==> src/rtl/multi_serializer.sv <==
// ============================================================================
// multi_serializer
// ----------------------------------------------------------------------------
// Multi-lane parallel-to-serial converter. CH_N words of DATA_W bits are
// shifted out in lock-step, one bit per lane per clock. Upstream word sets
// arrive through a valid/ready handshake into a one-entry holding buffer.
// When no word set is available at a word boundary, IDLE_WORD is loaded on
// every lane and underrun_o pulses.
//
// Optional feature macro: SER_UNDERRUN_CNT_EN
//   When defined, adds underrun_cnt_o, a 16-bit saturating count of underrun
//   events, cleared only by rst_i.
//
// Parameters:
//   DATA_W     bits per word per lane (2..32)
//   CH_N       number of lanes
//   MSB_FIRST  0: bit 0 is sent first; 1: bit DATA_W-1 is sent first
//   IDLE_WORD  word loaded on every lane on underrun
//
// Ports:
//   clk_i           in   bit clock (serial rate)
//   rst_i           in   synchronous active-high reset
//   data_i          in   CH_N*DATA_W parallel words, lane k at [k*DATA_W +: DATA_W]
//   valid_i         in   data_i holds a word set for all lanes
//   ready_o         out  block accepts data_i this cycle
//   data_o          out  CH_N serial bits, one per lane
//   word_start_o    out  high while data_o carries the first bit of a word
//   underrun_o      out  one-cycle pulse: IDLE_WORD was loaded
//   underrun_cnt_o  out  saturating underrun count (SER_UNDERRUN_CNT_EN only)
// ============================================================================
module multi_serializer #(
    parameter int                DATA_W    = 10,
    parameter int                CH_N      = 3,
    parameter int                MSB_FIRST = 0,
    parameter logic [DATA_W-1:0] IDLE_WORD = 10'b1101010100
) (
    input  logic                     clk_i,
    input  logic                     rst_i,
    input  logic [CH_N*DATA_W-1:0]   data_i,
    input  logic                     valid_i,
    output logic                     ready_o,
    output logic [CH_N-1:0]          data_o,
    output logic                     word_start_o,
    output logic                     underrun_o
`ifdef SER_UNDERRUN_CNT_EN
    ,
    output logic [15:0]              underrun_cnt_o
`endif
);

    // ------------------------------------------------------------------------
    // Elaboration-time parameter checks
    // ------------------------------------------------------------------------
    generate
        if (DATA_W < 2 || DATA_W > 32) begin : g_bad_data_w
            $error("multi_serializer: DATA_W=%0d outside legal range 2..32", DATA_W);
        end
        if (CH_N < 1) begin : g_bad_ch_n
            $error("multi_serializer: CH_N=%0d must be at least 1", CH_N);
        end
    endgenerate

    localparam int                CNT_W    = (DATA_W > 1) ? $clog2(DATA_W) : 1;
    localparam logic [CNT_W-1:0]  CNT_LAST = CNT_W'(DATA_W - 1);
    localparam int                SET_W    = CH_N * DATA_W;

    // ------------------------------------------------------------------------
    // State
    // ------------------------------------------------------------------------
    logic [CNT_W-1:0] cnt_reg;
    logic [CNT_W-1:0] cnt_next;
    logic [SET_W-1:0] hold_reg;
    logic [SET_W-1:0] hold_next;
    logic             hold_valid_reg;
    logic             hold_valid_next;
    logic             word_start_reg;
    logic             underrun_reg;
    logic             underrun_next;

    // Word set presented to all shift registers on a load edge.
    logic [SET_W-1:0] load_word;
    logic             load;
    logic             accept;

    // ------------------------------------------------------------------------
    // Control: bit counter, holding buffer and load-source selection
    // ------------------------------------------------------------------------
    always_comb begin
        load            = (cnt_reg == CNT_LAST);
        // At a word boundary the buffer drains into the shift registers on
        // the same edge, so it can take a new word even while full.
        ready_o         = !hold_valid_reg || load;
        accept          = valid_i && ready_o;

        cnt_next        = cnt_reg;
        hold_next       = hold_reg;
        hold_valid_next = hold_valid_reg;
        underrun_next   = 1'b0;
        load_word       = hold_reg;

        if (load) begin
            cnt_next = '0;
            if (hold_valid_reg) begin
                load_word = hold_reg;
                if (accept) begin
                    hold_next       = data_i;
                    hold_valid_next = 1'b1;
                end else begin
                    hold_valid_next = 1'b0;
                end
            end else if (accept) begin
                // Bypass: an empty buffer lets a word arriving exactly on
                // the boundary go straight to the shift registers.
                load_word       = data_i;
                hold_valid_next = 1'b0;
            end else begin
                load_word     = {CH_N{IDLE_WORD}};
                underrun_next = 1'b1;
            end
        end else begin
            cnt_next = cnt_reg + 1'b1;
            if (accept) begin
                hold_next       = data_i;
                hold_valid_next = 1'b1;
            end
        end
    end

    always_ff @(posedge clk_i) begin
        if (rst_i) begin
            cnt_reg        <= '0;
            hold_reg       <= '0;
            hold_valid_reg <= 1'b0;
            word_start_reg <= 1'b0;
            underrun_reg   <= 1'b0;
        end else begin
            cnt_reg        <= cnt_next;
            hold_reg       <= hold_next;
            hold_valid_reg <= hold_valid_next;
            // The first bit of a newly loaded word is visible in the cycle
            // after the load edge, which is exactly when these flags are up.
            word_start_reg <= load;
            underrun_reg   <= underrun_next;
        end
    end

    assign word_start_o = word_start_reg;
    assign underrun_o   = underrun_reg;

    // ------------------------------------------------------------------------
    // Per-lane shift registers. All lanes share the same load/shift control,
    // so they stay bit-aligned with no skew between lanes.
    // ------------------------------------------------------------------------
    genvar gi;
    generate
        for (gi = 0; gi < CH_N; gi++) begin : g_lane
            logic [DATA_W-1:0] shift_reg;
            logic [DATA_W-1:0] shift_next;

            // Shift toward the output end, filling with zero.
            if (MSB_FIRST != 0) begin : g_msb
                assign shift_next = {shift_reg[DATA_W-2:0], 1'b0};
                assign data_o[gi] = shift_reg[DATA_W-1];
            end else begin : g_lsb
                assign shift_next = {1'b0, shift_reg[DATA_W-1:1]};
                assign data_o[gi] = shift_reg[0];
            end

            always_ff @(posedge clk_i) begin
                if (rst_i) begin
                    shift_reg <= '0;
                end else if (load) begin
                    shift_reg <= load_word[gi*DATA_W +: DATA_W];
                end else begin
                    shift_reg <= shift_next;
                end
            end
        end
    endgenerate

    // ------------------------------------------------------------------------
    // Optional saturating underrun counter
    // ------------------------------------------------------------------------
`ifdef SER_UNDERRUN_CNT_EN
    logic [15:0] underrun_cnt_reg;

    always_ff @(posedge clk_i) begin
        if (rst_i) begin
            underrun_cnt_reg <= '0;
        end else if (underrun_next && (underrun_cnt_reg != 16'hFFFF)) begin
            underrun_cnt_reg <= underrun_cnt_reg + 16'd1;
        end
    end

    assign underrun_cnt_o = underrun_cnt_reg;
`endif

endmodule

==> config.mk <==
export PLATFORM = asap7
export DESIGN_NAME = multi_serializer
export DESIGN_NICKNAME = d
export VERILOG_FILES = /design/src/rtl/multi_serializer.sv
export SDC_FILE = /design/constraint.sdc
export NUM_CORES = 1
export LEC_CHECK = 0
export BUFFER_PORTS_ARGS = -buffer_cell BUFx4_ASAP7_75t_R
export CORE_MARGIN = 3
export CORE_UTILIZATION = 55
export CORNER = WC
export DETAILED_ROUTE_END_ITERATION = 6
export PLACE_DENSITY = 0.8
export SYNTH_ARGS = -nofsm -noshare
export SYNTH_HDL_FRONTEND = slang
export SYNTH_SLANG_ARGS = --single-unit
==> constraint.sdc <==
# times in ps, capacitances in fF
create_clock -name clk_i -period 640 [get_ports clk_i]
set_input_delay 128 -clock clk_i [delete_from_list [all_inputs] [get_ports clk_i]]
set_output_delay 128 -clock clk_i [all_outputs]
set_load 5 [all_outputs]
# ---- Yosys cells after proc, flatten, opt, wreduce, memory -nomap -nowiden
# Index checks and enable logic that the tools add are counted.
dict set report word_totals {
  regBits 67
  input_bits 33
  output_inout_bits 6
  wordCells 35
}
dict set report op_classes {
  add_sub_neg 1
  n_eq_ne 2
  mux 13
  bitwise_logic 1
  n_reduce_logical 7
}
# op n
set op_table {}
lappend op_table {{$mux 30} 5}
lappend op_table {{$mux 9} 3}
lappend op_table {{$mux 1} 5}
lappend op_table {{$add 4x1->4 const B} 1}
lappend op_table {{$eq 4x4->1 const B} 1}
lappend op_table {{$reduce_or 2->1} 2}
lappend op_table {{$reduce_or 3->1} 1}
lappend op_table {{$ne 2x2->1 const B} 1}
lappend op_table {{$reduce_bool 2->1} 1}
lappend op_table {{$logic_and 1x1->1} 1}
lappend op_table {{$logic_not 1->1} 1}
lappend op_table {{$logic_or 1x1->1} 1}
lappend op_table {{$not 1->1} 1}

# ---- Logic depth before layout (Yosys ltp)
dict set report depth {
  depth_word 6
  ltp_mapped 8
  ltp_nobuf 5
}

# ---- Worst setup path after synthesis
# OpenSTA, ideal clock, no wires.
dict set report synth_path {
  kind {reg2reg}
  start {register cnt_reg[0]}
  end {register hold_reg[0]}
  setup_ps 7.9
  arrival_time_ps 410.7
  t_required_ps 632.1
  slack_ps 221.3
  path_stages_with_launch 9
  path_buffers 3
  period_less_slack_ps 418.7
  path_cell_list {DFFHQNx1 -> BUFx6f -> INVx2 -> AND4x2 -> XNOR2x2 -> BUFx3 -> AO21x1 -> OA211x2 -> BUFx6f}
}
dict set report synth_between {
  elab_chain_len 6
  elab_cells_between_ends 7
  classes_between {2 x eq/ne; 3 x mux; 2 x reduce/logical}
}
# item line
set synth_lines {}
lappend synth_lines {{from (decl)} 70} ;# logic [CNT_W-1:0] cnt_reg;
lappend synth_lines {{from (signal assigned)} 137} ;# cnt_reg <= cnt_next;
lappend synth_lines {{$eq 4x4->1 *} 89} ;# load = (cnt_reg == CNT_LAST);
lappend synth_lines {{$logic_or 1x1->1} 92} ;# ready_o = !hold_valid_reg || load;
lappend synth_lines {{$logic_and 1x1->1} 93} ;# accept = valid_i && ready_o;
lappend synth_lines {{$mux 30 (2 in a row)} n/a}
lappend synth_lines {{$mux 30} 101} ;# if (load) begin
lappend synth_lines {{to (signal assigned)} 138} ;# hold_reg <= hold_next;
lappend synth_lines {{to (decl)} 72} ;# logic [SET_W-1:0] hold_reg;
# Every way passes the cells marked *; elsewhere a longest branch is shown, timed or not. The select of a mux whose other input is x is not followed.
# A chain may end at the register's enable or synchronous reset.

# ---- Worst setup path after layout
# Same ends and word-level chain as after synthesis.

==> results list <==
* Amount of wire on M3 after detailed routing: around 360 um
* Top cell type's share of synthesized area: a little over 40%
* Number of distinct standard cells referenced by the synthesized netlist: 21
- Antenna Cells: 0
- CP peak stage delay: between 100 and 150 ps
- Largest fanout of any net on the critical path: 31
* Internal power consumption: roughly 0.15 mW
- Grt ovf: 0
* Final cycle utilization of the critical path: roughly nine tenths
* # fillers: 417
* Endpoint required time on the critical path: roughly 700 ps
- Hold is met by between 40 and 50 ps.
- Detailed-route wire length per cell: 2.01 um
* Clock Sinks: 67
* Number of pins with negative max-slew slack in the final report: 0
- Most area-hungry cell type in the Yosys netlist: DFFHQNx1
- In this run, placement finished with an instance count of between 300 and 400.
- Counting along the longest clock path gives a buffer depth of 2.
- Final number of setup-violating endpoints: 0
- The die is between 15 and 20 um tall.
- Walking the worst path, the cells encountered are INVx2, AND4x2, XNOR2x2, NAND2x2, OA211x2.
- In this run the count of I/O pins placed on the die edge is 39.
- Level count of the clock H-tree: 3
* CTS tree: built
- Vias post-DR: 2814
- Setup repair after global routing left no endpoint under its margin.
- Switching share of power: 25.2%
- Final critical-path setup slack: 76.1 ps
- Post-route DRC violation count: 0
- Total number of nets in the final design: around 360
* Critical path's slowest cell: DFFHQNx1
- The hold violation count in the final report came to 0.
- Hold repair after CTS inserted 0 buffers.
- Worst setup SP type: register
- Net Switching: roughly 0.05 mW
- The die covers 233 um2.
* Share of synthesized flip-flops with an asynchronous set or reset: 0%
* Non-filler instance count after layout: 399
- The worst setup path is captured at a register.
- In this run the tightest slew margin relative to its limit is around an eighth.
- Post-synthesis sequential area ratio: 41.5%
* Final critical delay including setup and external delays: roughly 560 ps
* Pre-Repair DR Iteration Count: 4
- In this run the standard cell core region covers about 80 um2.
- Max capacitance violation total: 0
* Largest net degree at the start of global routing: 48
* Max Freq: 1770 MHz
- For this run, the leading register cell type out of synthesis is DFFHQNx1.
- In this run, flip-flops and latches consume a little over half of the power.
* Wire length of the first global-routing pass: between 1000 and 1500 um
- Status: complete, no violations
* Netlist area before placement: 47.1 um2
* Post-cts sizing count: 0
- The final layout contains routed wiring with a total length of ~800 um.
* Total clock buffers created by CTS: 9
- Of the cells placed in the final design, the portion with a size suffix greater than 1 is a little under a third.
- Master cell of the clock root buffer: BUFx2
* Placement row count: 33
- Synthesis-to-finish area growth: 0.742%
* HPWL Detailed: between 500 and 600 um
- Clock latency on the worst-skew pair, taken at its later pin, is just over 90 ps.
- Wl on M2: roughly 300 um
- Across every metal layer, demand over resource in global routing totals around 4.2%.
- Number of buffers inserted to repair setup after CTS: 0
- Arrival time of the worst setup path: 634 ps
- Clock-pin slew was measured on the worst setup and hold paths at between 40 and 50 ps.
* Net count after synthesis: between 300 and 400
* Syn. warnings: 1
- Vias per std cell: 7.05
* Pre-CTS setup slack: about 89 ps
- Sorting the synthesized cells by area gives the leading types as DFFHQNx1, BUFx6f, OAI22x1, OA211x2, AO21x1.
* Clock share of power: between 30% and 40%
- VDD sags by at most 0.00118 V.
* Routed wire length on M4: roughly 75 um
- The die is roughly 15 um wide.
* Number of flip-flops and latches in the synthesized netlist: 67
* Cell count after synthesis: around 340
* Vias in the first global route: 2597
- For this block, the initial DRC count from the detailed router was 46.
- Adding up every negative setup slack in the final design gives 0 ps.
- The share of total power dissipated in combinational logic is approximately 16%.
- For this design the ratio of total power to cell area is between 4000 and 5000 mW/mm2.
* Setup clock skew after layout: about 8.1 ps
* Initial cell density of the core: 57.6%
* Static Leakage: 550 nW
- At the pin with the least slew margin, the transition time is 278 ps.
- In this run the remaining antenna-violating nets after routing total 0.
- Routability cong.: a little over 0.5
- IO Port Bufs: 38
- Worst hold-check path type: input port to register
- A synthesized cell averages roughly 0.14 um2.
- CP Class: register to register
cell families (layout without fill, tap and decap cells):
kind of cell,Yosys count,count (layout),share of synthesized area (%)
compound gates,121,121,29.8
xor+xnor,2,2,0.681
fa+ha+maj,1,1,0.278
buf+inv,107,99,19.5
flops,67,67,41.5
simple gates,43,43,8.29
layout by cell type (no fill, tap or decap):
cell type,n
DFFHQNx1,66
INVx1,39
BUFx4,38
OA211x2,33
AO21x1,30
OAI22x1,28
AND3x1,17
OR3x1,17
AOI21x1,16
BUFx2,14
OAI21x1,13
INVx2,3
BUFx10,3
OR2x2,2
NAND2x2,2
XNOR2x2,2
NOR2x1,2
AND2x2,2
AND4x2,1
OA21x2,1
MAJx2,1
BUFx4f,1
DFFHQNx2,1
BUFx3,1
power by group through the flow:
stage,Combinational (mW),Clock (mW),Sequential (mW)
after floorplan,0.0358,0,0.107
after global placement,0.0308,0,0.108
after detailed placement,0.0312,0,0.108
after CTS,0.0313,0.0632,0.104
after global routing,0.0327,0.0669,0.104
final,0.0312,0.0629,0.104
worst max-delay path, delay by kind of cell (launching register included):
kind                   cells  cell delay [ps]
XOR/XNOR                   1              120
AND/OR/NAND/NOR            2              194
buffers and inverters      1               20
flip-flops                 1              125
AO/OA/AOI/OAI              1               70
synthesized netlist by cell type (7+ instances only):
master    count
AND3x1       17
OR3x1        17
DFFHQNx1     67
INVx1        40
AOI21x1      16
OAI22x1      28
OA211x2      33
BUFx6f       34
BUFx3         7
OAI21x1      13
BUFx2        24
AO21x1       30
metrics by stage:
stage | utilization (%) | total power [mW] | area, um2
6_report | 58.0 | 0.198 | 47.5
5_1_grt | 58.0 | 0.204 | 47.5
4_1_cts | 58.0 | 0.199 | 47.5
3_5_place_dp | 56.2 | 0.139 | 45.9
3_3_place_gp | 56.2 | 0.139 | 45.9
2_1_floorplan | - | 0.143 | 47.1
final cells by class:
class                      count  area [um2]  area share, %
sequential                    67        19.6           41.2
tap                           66        1.92           4.05
clock buffer                  15        1.53           3.22
inverter                      42        1.88           3.96
multi-input combinational    167        18.4           38.8
timing repair buffer          42        4.18           8.81
final timing paths:
path	cells after the start	startpoint	end	slack [ps]
worst max-delay path	5	cnt_reg[0]	hold_reg[0]	76
worst min-delay path	2	rst_i	hold_valid_reg	49
worst max register to register	5	cnt_reg[0]	hold_reg[0]	76
worst min register to register	1	g_lane[1].shift_reg[9]	g_lane[1].shift_reg[8]	60
routing by layer:
| metal | GRT usage, % | share of wire, % | vias up |
|---|---|---|---|
| M3 | 7.32 | 45 | 147 |
| M6 | 0 | 0 | 0 |
| M7 | 0 | 0 | - |
| M4 | 2.01 | 9.3 | 33 |
| M1 | - | - | 1113 |
| M5 | 2.53 | 7.3 | 0 |
| M2 | 9.01 | 38 | 1521 |
Power figures use the tool's default switching activity.
